**config.mk**
```make
export PLATFORM = ihp-sg13g2
export DESIGN_NAME = digital_input_scan_controller
export DESIGN_NICKNAME = d
export VERILOG_FILES = /design/src/rtl/digital_input_scan_controller.sv
export SDC_FILE = /design/constraint.sdc
export NUM_CORES = 1
export LEC_CHECK = 0
export BUFFER_PORTS_ARGS = -buffer_cell sg13g2_buf_4
export CORE_ASPECT_RATIO = 1.1
export CORE_MARGIN = 20
export CORE_UTILIZATION = 55
export CTS_CLUSTER_DIAMETER = 40
export DETAILED_ROUTE_END_ITERATION = 10
export HOLD_SLACK_MARGIN = 0.05
export PLACE_DENSITY = 0.81
export SETUP_SLACK_MARGIN = 0.1
export SLEW_MARGIN = 20
export SYNTH_ARGS = -nofsm -noshare
export SYNTH_HDL_FRONTEND = slang
export SYNTH_SLANG_ARGS = --single-unit
```
**constraint.sdc**
```tcl
create_clock -name dataclk -period 2.95 [get_ports dataclk]
set_clock_uncertainty 0.05 [all_clocks]
set_input_delay 0.1475 -clock dataclk [delete_from_list [all_inputs] [get_ports dataclk]]
set_output_delay 0.1475 -clock dataclk [all_outputs]
set_load 0.02 [all_outputs]
```
**src/rtl/digital_input_scan_controller.sv**
```systemverilog
// digital_input_scan_controller
// Standalone sequencer for the main and expansion 16-bit parallel-in/serial-out
// TTL input chains. Generates serial_LOAD/serial_CLK at a rate set by CLK_DIV,
// assembles the serial streams plus two direct TTL inputs into 16-bit words,
// and reports each completed scan with a busy/done handshake.
// Optional feature: define DIGIN_SCAN_CHANGE_DETECT_EN to build sticky per-bit
// change flags (TTL_changed / TTL_changed_exp); otherwise they read as zero.
module digital_input_scan_controller #(
    parameter int CLK_DIV = 4
) (
    input  logic        dataclk,
    input  logic        reset,
    input  logic        start,
    input  logic        continuous,
    input  logic        changed_clr,
    input  logic        serial_in,
    input  logic        serial_in_exp,
    input  logic        TTL_in_direct_1,
    input  logic        TTL_in_direct_2,
    output logic        serial_LOAD,
    output logic        serial_CLK,
    output logic [15:0] TTL_parallel,
    output logic [15:0] TTL_parallel_exp,
    output logic        busy,
    output logic        done,
    output logic [15:0] TTL_changed,
    output logic [15:0] TTL_changed_exp
);

    typedef enum logic [2:0] {
        S_IDLE,
        S_LOAD,
        S_SHIFT_LO,
        S_SHIFT_HI,
        S_DONE
    } state_t;

    localparam logic [7:0] TIMER_RELOAD = 8'(CLK_DIV - 1);

    state_t      r_state;
    logic [7:0]  r_timer;
    logic [3:0]  r_k;
    logic [15:0] r_main_sh;
    logic [15:0] r_exp_sh;
    logic [15:0] r_ttl_par;
    logic [15:0] r_ttl_par_exp;
    logic        r_load_n;
    logic        r_sclk;
    logic        r_busy;
    logic        r_done;

    // Scan sequencer: state, pacing counters, shadow capture and registered outputs.
    // serial_LOAD/serial_CLK are written alongside each state transition so they
    // always equal a decode of the state register.
    always_ff @(posedge dataclk) begin
        if (reset) begin
            r_state       <= S_IDLE;
            r_timer       <= 8'd0;
            r_k           <= 4'd0;
            r_main_sh     <= 16'd0;
            r_exp_sh      <= 16'd0;
            r_ttl_par     <= 16'd0;
            r_ttl_par_exp <= 16'd0;
            r_load_n      <= 1'b1;
            r_sclk        <= 1'b0;
            r_busy        <= 1'b0;
            r_done        <= 1'b0;
        end else begin
            r_done <= 1'b0;
            case (r_state)
                S_IDLE: begin
                    r_load_n <= 1'b1;
                    r_sclk   <= 1'b0;
                    if (start) begin
                        r_state     <= S_LOAD;
                        r_timer     <= TIMER_RELOAD;
                        r_k         <= 4'd0;
                        r_busy      <= 1'b1;
                        r_exp_sh[0] <= TTL_in_direct_1;
                        r_exp_sh[1] <= TTL_in_direct_2;
                        r_load_n    <= 1'b0;
                    end
                end
                S_LOAD: begin
                    if (r_timer == 8'd0) begin
                        r_state  <= S_SHIFT_LO;
                        r_timer  <= TIMER_RELOAD;
                        r_load_n <= 1'b1;
                    end else begin
                        r_timer <= r_timer - 8'd1;
                    end
                end
                S_SHIFT_LO: begin
                    if (r_timer == 8'd0) begin
                        // Bits arrive MSB first; ~k == 15-k for a 4-bit index.
                        r_main_sh[~r_k] <= serial_in;
                        // Expansion bits 1:0 come from the direct inputs instead.
                        if (r_k <= 4'd13) begin
                            r_exp_sh[~r_k] <= serial_in_exp;
                        end
                        if (r_k == 4'd15) begin
                            r_state <= S_DONE;
                        end else begin
                            r_state <= S_SHIFT_HI;
                            r_timer <= TIMER_RELOAD;
                            r_sclk  <= 1'b1;
                        end
                    end else begin
                        r_timer <= r_timer - 8'd1;
                    end
                end
                S_SHIFT_HI: begin
                    if (r_timer == 8'd0) begin
                        r_k     <= r_k + 4'd1;
                        r_state <= S_SHIFT_LO;
                        r_timer <= TIMER_RELOAD;
                        r_sclk  <= 1'b0;
                    end else begin
                        r_timer <= r_timer - 8'd1;
                    end
                end
                S_DONE: begin
                    r_ttl_par     <= r_main_sh;
                    r_ttl_par_exp <= r_exp_sh;
                    r_done        <= 1'b1;
                    if (continuous) begin
                        r_state     <= S_LOAD;
                        r_timer     <= TIMER_RELOAD;
                        r_k         <= 4'd0;
                        r_exp_sh[0] <= TTL_in_direct_1;
                        r_exp_sh[1] <= TTL_in_direct_2;
                        r_load_n    <= 1'b0;
                    end else begin
                        r_state <= S_IDLE;
                        r_busy  <= 1'b0;
                    end
                end
                default: begin
                    r_state  <= S_IDLE;
                    r_load_n <= 1'b1;
                    r_sclk   <= 1'b0;
                    r_busy   <= 1'b0;
                end
            endcase
        end
    end

`ifdef DIGIN_SCAN_CHANGE_DETECT_EN
    logic [15:0] r_changed;
    logic [15:0] r_changed_exp;

    // Sticky change flags: compare each new word with the previous output word.
    // A clear coinciding with DONE keeps only the freshly detected changes.
    always_ff @(posedge dataclk) begin
        if (reset) begin
            r_changed     <= 16'd0;
            r_changed_exp <= 16'd0;
        end else if (r_state == S_DONE) begin
            if (changed_clr) begin
                r_changed     <= r_main_sh ^ r_ttl_par;
                r_changed_exp <= r_exp_sh ^ r_ttl_par_exp;
            end else begin
                r_changed     <= r_changed | (r_main_sh ^ r_ttl_par);
                r_changed_exp <= r_changed_exp | (r_exp_sh ^ r_ttl_par_exp);
            end
        end else if (changed_clr) begin
            r_changed     <= 16'd0;
            r_changed_exp <= 16'd0;
        end
    end

    assign TTL_changed     = r_changed;
    assign TTL_changed_exp = r_changed_exp;
`else
    logic w_unused_changed_clr;

    assign w_unused_changed_clr = changed_clr;
    assign TTL_changed          = 16'd0;
    assign TTL_changed_exp      = 16'd0;
`endif

    assign serial_LOAD      = r_load_n;
    assign serial_CLK       = r_sclk;
    assign TTL_parallel     = r_ttl_par;
    assign TTL_parallel_exp = r_ttl_par_exp;
    assign busy             = r_busy;
    assign done             = r_done;

endmodule

```
# ---- After elaboration in Yosys (flattened, before gate mapping)
# Cells that the tools add are included.
dict set report classes {
  bitwise_logic 4
  eq_ne 15
  magnitude_cmp 3
  addsub 2
  n_mux 37
  n_reduce_logical 19
}
# cell count
set op_table {}
lappend op_table {{8-bit 2-to-1 mux} 5}
lappend op_table {{16-bit bitwise mux} 2}
lappend op_table {{8-bit one-hot mux with 4 select lines} 1}
lappend op_table {{2-bit inequality test, second input constant} 8}
lappend op_table {{3-bit 2-to-1 mux} 4}
lappend op_table {{4-bit 2-to-1 mux} 3}
lappend op_table {{3-bit one-hot mux with 4 select lines} 1}
lappend op_table {{4-bit one-hot mux with 3 select lines} 1}
lappend op_table {{3-bit AND reduction} 4}
lappend op_table {{4-bit AND reduction} 3}
lappend op_table {{1-bit 2-to-1 mux} 11}
lappend op_table {{8-bit logical NOT} 1}
lappend op_table {{2-bit 2-to-1 mux} 4}
lappend op_table {{8-bit by 1-bit subtractor with 8-bit output, second input constant} 1}
lappend op_table {{3-bit by 2-bit == test with 1-bit output, second input constant} 2}
lappend op_table {{1-bit one-hot mux with 3 select lines} 2}
lappend op_table {{2-bit one-hot mux with 3 select lines} 1}
lappend op_table {{3-bit nonzero test} 2}
lappend op_table {{2-bit OR reduction} 3}
lappend op_table {{4-bit by 5-bit less-than comparator with 1-bit output, second input constant} 1}
lappend op_table {{5-bit AND reduction} 1}
lappend op_table {{4-bit by 1-bit adder with 4-bit output, second input constant} 1}
lappend op_table {{1-bit demux with 4-bit select} 1}
lappend op_table {{4-bit == test, second input constant} 1}
lappend op_table {{other kinds (14)} 16}
dict set report totals {
  ff_bits 83
  wordCells 92
  in_bits 9
  out_inout_bits 68
}

# ---- Logic depth before layout (Yosys ltp)
# Gate-level depths: netlist of run 1.
dict set report logic_depth {
  word_depth 9
  depth_mapped 8
  depth_no_buf 5
}

# ---- Worst setup path before layout of run 1
# OpenSTA, ideal clock, no wires.
dict set report synth_path {
  path_type {register to register}
  start {reg r_timer[0]}
  end {reg r_main_sh[0]}
  arrival_ps 1084
  required_ps 2778
  path_stages_with_launch 8
  path_buffers 2
  period_less_slack_ps 1256
  setup_time_ps 122
  setup_slack_ps 1694
  cell_sequence {dfrbpq_1 -> nor4_2 -> nand4_1 -> buf_4 -> buf_8 -> nor2_1 -> mux2_1 -> nor2b_1}
}
dict set report synth_between {
  elab_chain_cells 2
}
# item line
set synth_rtl {}
lappend synth_rtl {{from (decl)} 41} ;# logic [7:0] r_timer;
lappend synth_rtl {{from (signal assigned)} 90} ;# r_timer <= r_timer - 8'd1;
lappend synth_rtl {{from (signal assigned)} 109} ;# r_timer <= r_timer - 8'd1;
lappend synth_rtl {{from (signal assigned)} 119} ;# r_timer <= r_timer - 8'd1;
lappend synth_rtl {{8-bit logical NOT} 94} ;# if (r_timer == 8'd0) begin
lappend synth_rtl {{2-bit AND reduction (no line)} --}
lappend synth_rtl {{to (signal, indexed assignment)} 96} ;# r_main_sh[~r_k] <= serial_in;
lappend synth_rtl {{to (decl)} 43} ;# logic [15:0] r_main_sh;
# Every way passes these cells.
# A chain may end at the register's enable or synchronous reset.

# ---- Worst setup path in the final report of run 1
dict set report layout_path {
  start {reg r_timer[0]}
  end {reg r_main_sh[7]}
}
# Same word-level chain as after synthesis.

==> run metrics, run 1 <==
port bufs 43; sequential-to-total area share from yosys stat 0.543; initial antenna violation count 0; status finished, violations left; fill count around 610; Vias/cell between 5 and 6; Synth Area per Inst approximately 16 um2; layout cell share with drive strength beyond 1 0.120; Slew @ Worst Pin 0.524 ns; worst flop-to-flop path endpoint r_main_sh[7]; Slew HR 0.791; mapped cell area approximately 0.0075 mm2; Min-Delay Path Class in2reg; Yosys warning count 1; max-cap violations 0; area share of and/or/nand/nor cells after synthesis 0.246; die area between 0.02 and 0.025 mm2; failing checks fanout limit; Area Overhead vs Synth 24.2%; clk buf depth 2; Worst Hold End r_state[0]; Nets 629; detailed-routed wire length on Metal3 4870 um; Yosys cell types 32; Final Max Slew Viols 0; R2R setup slack 1.30 ns; Die Height about 160 um; PD cells 281 mW/mm2; vias in the first global route approximately 3.4k; #FFs+latches synth a little over 80; Resized Gates After CTS 0; fin area a little over 0.009 mm2; first-pass GRT wire length between 20000 and 25000 um; hold path cells 4; FP Rows 31; CP required approximately 3.1 ns; hpwl dp 10600 um; placed cell area a little under 0.009 mm2; Antenna Nets Post-Route 0; core area 0.0130 mm2; critical path class reg2reg; number of inserted diodes 0; postcts setup bufs 0; post-route minimum period ~1.6 ns; Slowest-stage cell, CP nor4_2; Die W between 150 and 200 um; largest net degree at the start of global routing 17; most frequent cells in the layout 102 x nand2_1, 83 x dfrbpq_1, 83 x tiehi; Buf+Inv Stages, Crit Path 1; # clock sinks 83; root buf cell buf_4; Synth top area share 0.543; H-Tree Depth 4; CP max FO 8; Clock Latency Late Sink between 0.3 and 0.4 ns; clock slew at reported path FFs approximately 0.030 ns; drt drc 0; largest family of logic cells by synthesized area simple AND/OR/NAND/NOR gates; xor/xnor share of the synthesized area 0.00776; DRT iter0 DRCs 200; cell mode on critical path nor4_2; final hold vios 0; Largest stage delay, worst path a little over 0.3 ns; most common cell after layout, fill and taps aside nand2_1; Total Power between 0.002 and 0.003 W; FF+latch area 0.00407 mm2; largest cells by area after synthesis dfrbpq_1 54%, nand2_1 9.9%, a21oi_1 9.2%; DR vias ~3.3k; kind of cell adding the most delay to the critical path simple AND/OR/NAND/NOR gates; total CTS buffers 17; Metal4 routed WL around 390 um; Mapped Cells between 400 and 500; mux contribution to synthesized area 0.0121; Peak VDD IR around 5.2 mV; area leader, netlist dfrbpq_1; GPL Wtd Cong about 0.52; Tapcells 0; Crit path depth 6; r2r startpoint r_timer[0]; Initial Util 0.576; total congestion overflow 0; crit path DAT around 1.8 ns; unrepaired setup endpoints after global routing false; area occupied by multi-input gates about 0.0029 mm2; Worst Hold Launch continuous; router iterations before antenna repair 4; Tcrit/Tclk final 0.559; GRT Util Overall 0.0773; Synth Flop Type dfrbpq_1; Metal2 wire length 8010 um; max-fanout violation count 1; Static Leak approximately 280 nW; Final setup viols 0; Compound-Gate Fraction of Synth Area 0.119; Startpoint Class flop; Routed WL per cell approximately 21 um; CTS tree built; crit path cell chain nor4_2, nand4_1, buf_1, nor4_2, nand2_1, a21oi_1; Reg2Reg Depth 6; IO Count 77; setup TNS 0 ns; FMAX 607 MHz; drt total wl ~13000 um; Crit. End Element flop
-- through the flow --
step           hold WS (ns)  setup WS [ns]  instances  utilization
5_1_grt              0.0596           1.13        631        0.715
3_5_place_dp          0.237           1.34        595        0.672
4_1_cts              0.0586           1.30        631        0.715
3_3_place_gp          0.230           1.36        595        0.672
2_1_floorplan         0.208           1.69        574            -
6_report             0.0807           1.30        631        0.715
-- cell usage after synthesis (3+ instances only) --
| cell type | count |
|---|---|
| inv_1 | 13 |
| o21ai_1 | 7 |
| nor4_2 | 10 |
| nor3_2 | 6 |
| a21o_1 | 5 |
| buf_2 | 5 |
| nor3_1 | 7 |
| nand3_1 | 6 |
| or2_1 | 3 |
| nand4_1 | 4 |
| a22oi_1 | 3 |
| a221oi_1 | 3 |
| a21oi_1 | 76 |
| nand2_1 | 102 |
| buf_1 | 50 |
| nand2b_1 | 38 |
| nor2_1 | 12 |
| mux2_1 | 5 |
| dfrbpq_1 | 83 |
| nor4_1 | 4 |
| nor2b_1 | 4 |
-- where the power goes --
part | total [W] | switching (W) | internal [W]
clock network | 0.000714 | 0.000292 | 0.000422
registers | 0.00160 | 0.0000273 | 0.00157
logic | 0.000295 | 0.000193 | 0.000102
total | 0.00261 | 0.000512 | 0.00210
-- cell type report --
| type | instances | area share |
|---|---|---|
| clock inverters | 13 | 0.00761 |
| repair buffers | 84 | 0.105 |
| inverters | 13 | 0.00761 |
| flip-flops and latches | 83 | 0.437 |
| multi-input cells | 306 | 0.310 |
| clock buffers | 17 | 0.0422 |
| tie cells | 115 | 0.0898 |
-- per-layer routing --
| metal | GRT usage | part of all wire |
|---|---|---|
| Metal5 | 0 | 0.0033 |
| Metal3 | 0.102 | 0.37 |
| Metal2 | 0.224 | 0.60 |
| Metal4 | 0 | 0.029 |
-- worst reg2reg max path, stage by stage (launching register included) --
cell	delay [ns]
dfrbpq_1	0.24
nor4_2	0.23
nand4_1	0.25
buf_1	0.23
nor4_2	0.31
nand2_1	0.12
a21oi_1	0.09
-- flip-flops by register name, summed over array words and instances (netlist names), 3 cells and up --
name              count
r_main_sh            16
r_timer               8
r_k                   4
r_exp_sh             16
TTL_parallel         16
r_state               3
TTL_parallel_exp     16
-- cells by family (layout without fill, tap and decap cells) --
logic type | Yosys count | count (layout)
AO/OA/AOI/OAI | 94 | 94
flip-flops | 83 | 83
other | 2 | 115
XOR/XNOR | 4 | 4
multiplexers | 5 | 5
AND/OR/NAND/NOR | 203 | 203
buffers and inverters | 70 | 127
-- worst max-delay path by stage --
stage                from             endpoint
6_report       r_timer[0]         r_main_sh[7]
5_1_grt        r_timer[0]         r_main_sh[7]
4_1_cts        r_timer[0]          r_exp_sh[7]
3_5_place_dp   r_timer[0]          r_exp_sh[7]
3_3_place_gp   r_state[1]  TTL_parallel_exp[4]
2_1_floorplan  r_timer[0]         r_main_sh[0]
-- timing repair --
item                                    in CTS  in global routing
hold buffers                                 6                  0
endpoints found under the setup margin       0                  0
endpoints found under the hold margin       17                  0
Note: power is estimated with default switching activity, not from simulation.
==> run 2, diff against run 1 <==
- ABC_AREA: unset -> 1
- CORE_UTILIZATION: 55 -> 51
- PLACE_DENSITY: 0.81 -> 0.79
- clock period: 2.95 -> 1.5 ns (I/O delays scaled with it)
==> run metrics, run 2 <==
status finished, violations left; failing checks fanout limit; Psw 0.00144 W (+180%); GRT Util Overall 0.0741 (-0.00326); Slew @ Worst Pin 0.302 ns (-0.222 ns); Initial Util 0.522 (-0.0541); Die W 156 um (+3.1%); detailed-routed wire length on Metal3 5310 um (+9.1%); fill count 737 (+21%); FP Rows 33 (+6.5%); Seq pwr share 0.560 (-0.054); first-pass GRT wire length 22200 um (+2.8%); number of inserted diodes 0 (unchanged); initial antenna violation count 0 (unchanged); area occupied by multi-input gates 0.00276 mm2 (-4.3%); Antenna Nets Post-Route 0 (unchanged); Static Leak 338 nW (+22%); Total Power 0.00595 W (+130%); Clk network pwr share 0.240 (-0.033); Tcrit/Tclk final 0.947 (+0.389); mapped cell area 0.00753 mm2 (+0.63%); Nets 716 (+14%); largest net degree at the start of global routing 17 (unchanged); Slowest-stage cell, CP dfrbpq_2; Synth Area per Inst 14.8 um2 (-9.0%); crit path cell chain nor2_2, nand4_1, nor3_2, nand3_1, buf_2, buf_2, nor2b_2, nand2_2, buf_1, nor2_2, nor3_2; drt drc 0 (unchanged); most frequent cell after synthesis dfrbpq_1; Min-Delay Path Class in2reg; post-route minimum period 1.42 ns (-0.227 ns); DR vias 3586 (+7.2%); critical path class reg2reg; Vias/cell 4.98 (-6.1%); total CTS buffers 17 (unchanged); Final Max Slew Viols 0 (unchanged); Startpoint Class flop; Largest stage delay, worst path 0.20 ns (-0.11 ns); max-cap violations 0 (unchanged); vias in the first global route 3631 (+7.1%); die area 0.0261 mm2 (+6.3%); hold_ws 0.218 ns (+0.137 ns); sequential-to-total area share from yosys stat 0.540 (-0.00341); pre-CTS setup slack 0.0634 ns (-1.27 ns); Yosys warning count 1 (unchanged); Area Overhead vs Synth 30.6%; root buf cell buf_4; Die Height 167 um (+3.1%); fin worst setup slack 0.0789 ns (-1.22 ns); core area 0.0144 mm2 (+11%); Synth Flop Type dfrbpq_1; total congestion overflow 0 (unchanged); Final setup viols 0 (unchanged); Crit. End Element flop; DRT iter0 DRCs 244 (+22%); clk buf depth 2 (unchanged); most frequent cells in the layout 83 x tiehi, 80 x dfrbpq_1, 78 x inv_1; most common cell after layout, fill and taps aside tiehi; Commonest cells post-synth 83 x dfrbpq_1, 75 x nand2_1, 70 x inv_1, 54 x a21oi_1, 50 x buf_1; Metal2 wire length 8080 um (+0.89%); Post-Layout Cell Count 720 (+14%); drt total wl 13900 um (+4.6%); FF+latch area 0.00407 mm2 (+0.13%); Yosys cell types 26 (-19%); Mapped Cells 510 (+11%); IO Count 77 (unchanged); router iterations before antenna repair 4 (unchanged); Peak VDD IR 8.69 mV (+66%); Metal4 routed WL 520 um (+35%); area leader, netlist dfrbpq_1; port bufs 43 (unchanged); FMAX 704 MHz (+16%); Slew HR 0.879 (+0.0886); placed cell area 0.00890 mm2 (+1.9%); Comb pwr share 0.200 (+0.087); PD cells 605 mW/mm2 (+120%); Clock Latency Late Sink 0.34 ns (about the same); hpwl dp 10700 um (+1.7%); crit path DAT 1.59 ns (-0.21 ns); CP max FO 5 (-3); clock slew at reported path FFs 0.04 ns (about the same); unrepaired setup endpoints after global routing true; CTS tree built; largest cells by area after synthesis dfrbpq_1 54%, nand2_1 7.2%, a21oi_1 6.5%; Tapcells 0 (unchanged); internal power 0.00451 W (+120%); fin area 0.00984 mm2 (+5.8%); H-Tree Depth 4 (unchanged); Sw Ratio 0.242 (+0.0456); Synth top area share 0.540 (-0.00341); Post-Place Cells 659 (+11%); max-fanout violation count 1 (unchanged); final hold vios 0 (unchanged); layout cell share with drive strength beyond 1 0.189 (+0.0684); # clock sinks 83 (unchanged); #FFs+latches synth 83 (unchanged); CP required 1.66 ns (-1.45 ns); GPL Wtd Cong 0.493 (-5.5%); Routed WL per cell 19.3 um (-8.3%)
run 2: changes by cell type after synthesis, moves of 10 or more:
| cell | delta |
|---|---|
| nand3_1 | +21 |
| nand2_1 | -27 |
| a21oi_1 | -22 |
| o21ai_1 | +36 |
| inv_1 | +57 |
| nand2b_1 | -34 |
| nor2_1 | +24 |
| nor2b_1 | +10 |
| nor4_2 | -10 |
run 2: area by class of cell:
class                           instances  share of cell area
Tie cell                              115              0.0849
Multi-Input combinational cell        300               0.281
Clock inverter                         13             0.00719
Timing Repair Buffer                  118               0.131
Clock buffer                           19              0.0413
Sequential cell                        83               0.414
Inverter                               72              0.0411
run 2: worst max-delay path: cells and delay by family (launching register included):
kind | cells | cell delay (ns)
buffers and inverters | 3 | 0.31
and+or+nand+nor | 8 | 0.76
DFF | 1 | 0.20
run 2: logic make-up after synthesis:
family / count (synthesis) / share of synthesized area
compound gates: 104 / 0.130
buf+inv: 125 / 0.108
flops: 83 / 0.540
other cells: 2 / 0.00193
simple gates: 196 / 0.220
run 2: power groups by stage:
stage	clock network (W)	registers [W]	logic, W
after floorplan	0	0.00336	0.000715
after global placement	0	0.00336	0.000950
after detailed placement	0	0.00337	0.000989
after CTS	0.00147	0.00333	0.00108
after global routing	0.00156	0.00335	0.00133
final	0.00143	0.00334	0.00119
run 2: stage by stage:
step,utilization,TNS [ns]
6_report,0.682,0
5_1_grt,0.682,-0.00790
2_1_floorplan,-,0
3_5_place_dp,0.617,0
3_3_place_gp,0.617,0
4_1_cts,0.665,0
run 2: final timing paths:
check,cells past startpoint,endpoint,startpoint,slack (ns)
worst min register to register,2,TTL_parallel_exp[3],r_exp_sh[3],0.24
worst min-delay path,3,r_state[1],reset,0.22
worst max-delay path,11,r_exp_sh[6],r_timer[1],0.08
worst max register to register,11,r_exp_sh[6],r_timer[1],0.08
run 2: metal layers:
metal | vias to the layer above | share of wire | GRT usage
Metal3 | 107 | 0.38 | 0.106
Metal5 | - | 0.00043 | 0
Metal1 | 1959 | - | -
Metal2 | 1518 | 0.58 | 0.201
Metal4 | 2 | 0.037 | 0
run 2: what timing repair did:
action | CTS | global route
hold endpoints to repair | 34 | 0
hold buffers | 8 | 0
setup buffers | 9 | 12
endpoints found under the setup margin | 22 | 56
gates resized for setup | 8 | 42
pin swaps | 0 | 4
==> run 3, diff against run 2 <==
- REMOVE_ABC_BUFFERS: unset -> 1
==> run metrics, run 3 (synthesis gave the netlist of run 2 again) <==
port bufs 43 (unchanged); Initial Util 0.522 (unchanged); core area 0.0144 mm2 (unchanged); PD cells 601 mW/mm2 (-0.78%); worst flop-to-flop path endpoint r_main_sh[12]; Nets 703 (-1.8%); FP Rows 33 (unchanged); most common cell after layout, fill and taps aside tiehi; status finished, violations left; Static Leak 353 nW (+4.5%); layout cell share with drive strength beyond 1 0.200 (+0.0111); Tapcells 0 (unchanged); CTS tree built; Area Overhead vs Synth 29.7%; largest net degree at the start of global routing 17 (unchanged); Reg2Reg Depth 10 (-1); drt drc 0 (unchanged); CP max FO 6 (+1); crit path DAT 1.61 ns (+0.02 ns); Worst Hold Launch reset; Startpoint Class flop; number of inserted diodes 0 (unchanged); router iterations before antenna repair 6 (+2); unrepaired setup endpoints after global routing true; Routed WL per cell 18.3 um (-5.6%); clock slew at reported path FFs 0.04 ns (about the same); Slew @ Worst Pin 0.382 ns (+0.0794 ns); worst setup path end r_main_sh[12]; max-fanout violation count 1 (unchanged); GRT Util Overall 0.0669 (-0.00722); IO Count 77 (unchanged); Crit. End Element flop; DR vias 3444 (-4.0%); max-cap violations 0 (unchanged); Clock Latency Late Sink 0.34 ns (about the same); initial antenna violation count 0 (unchanged); R2R setup slack 0.06 ns (-0.02 ns); hpwl dp 9920 um (-7.6%); drt total wl 12900 um (-7.6%); Die Height 167 um (unchanged); DRT iter0 DRCs 175 (-28%); critical path class reg2reg; r2r startpoint r_timer[1]; hold_ws 0.222 ns (+0.00432 ns); most frequent cells in the layout 83 x tiehi, 81 x inv_1, 80 x dfrbpq_1; root buf cell buf_4; Final setup viols 0 (unchanged); # clock sinks 83 (unchanged); first-pass GRT wire length 20000 um (-9.9%); failing checks fanout limit; Vias/cell 4.89 (-1.9%); CP required 1.67 ns (about the same); Post-Layout Cell Count 705 (-2.1%); vias in the first global route 3291 (-9.4%); Post-Place Cells 656 (-0.46%); final hold vios 0 (unchanged); Worst setup startpoint r_timer[1]; Slew HR 0.848 (-0.0317); Final Max Slew Viols 0 (unchanged); Antenna Nets Post-Route 0 (unchanged); FMAX 694 MHz (-1.4%); Min-Delay Path Class in2reg; Tcrit/Tclk final 0.960 (+0.0130); total CTS buffers 17 (unchanged); die area 0.0261 mm2 (unchanged); Die W 156 um (unchanged); clk buf depth 2 (unchanged); total congestion overflow 0 (unchanged); H-Tree Depth 4 (unchanged); GPL Wtd Cong 0.491 (-0.28%); Peak VDD IR 8.20 mV (-5.7%); post-route minimum period 1.44 ns (+0.0195 ns)
-- run 3: changes by cell type in the layout (fill, tap and decap cells not counted), sizes merged --
cell / previous run / this run
dlygate4sd3: 8 / 7
buf: 129 / 115
-- run 3: layout make-up --
class	instances	area [um2]
Clock buffer	17	392
Sequential cell	83	4070
Fill cell	692	4660
Inverter	72	399
Timing Repair Buffer	105	1180
Multi-Input combinational cell	300	2810
Clock inverter	13	70.8
Tie cell	115	835
-- run 3: worst min path at each step --
stage,slack (ns),end,cells past startpoint
2_1_floorplan,0.08,r_k[3],1
3_3_place_gp,0.18,r_main_sh[1],2
3_5_place_dp,0.19,r_main_sh[1],2
4_1_cts,0.09,r_state[0],4
5_1_grt,0.22,r_main_sh[1],3
6_report,0.22,r_main_sh[1],3
-- run 3: per-layer routing --
layer	up-vias	wire (um)	GRT usage
Metal1	1928	-	-
Metal2	1460	7760	0.186
Metal3	56	4780	0.0923
Metal4	0	328	0
Metal5	-	0	0
-- run 3: power by group --
part / total, W / switching [W] / internal [W]
clock network: 0.00141 / 0.000577 / 0.000830
registers: 0.00333 / 0.0000868 / 0.00325
logic: 0.00113 / 0.000730 / 0.000396
total: 0.00587 / 0.00139 / 0.00447
-- run 3: through the flow --
step	total power (W)	setup TNS, ns	setup slack, ns	cell area (um2)	util
after global routing	0.00613	-0.141	-0.0282	9770	0.677
after global placement	0.00430	0	0.0924	8870	0.615
after CTS	0.00578	0	0.0998	9460	0.655
final	0.00587	0	0.0594	9770	0.677
after floorplan	0.00402	-39.10	-1.12	7930	-
after detailed placement	0.00433	0	0.0655	8870	0.615
-- run 3: worst max-delay path: stages (launching register included) --
cell	delay, ns
dfrbpq_2	0.19
nor2_2	0.07
nand4_1	0.16
nor3_2	0.11
nand3_1	0.10
buf_2	0.12
nor3_2	0.18
buf_8	0.13
nand2_2	0.06
nand2_2	0.04
nor2b_2	0.09
-- run 3: what timing repair did --
item                                    4_1_cts  5_1_grt
endpoints found under the setup margin       21       68
hold buffers                                  6        1
setup buffers                                 2       10
resized for setup                             5       53
endpoints found under the hold margin        22        2
pin swaps                                     1       15
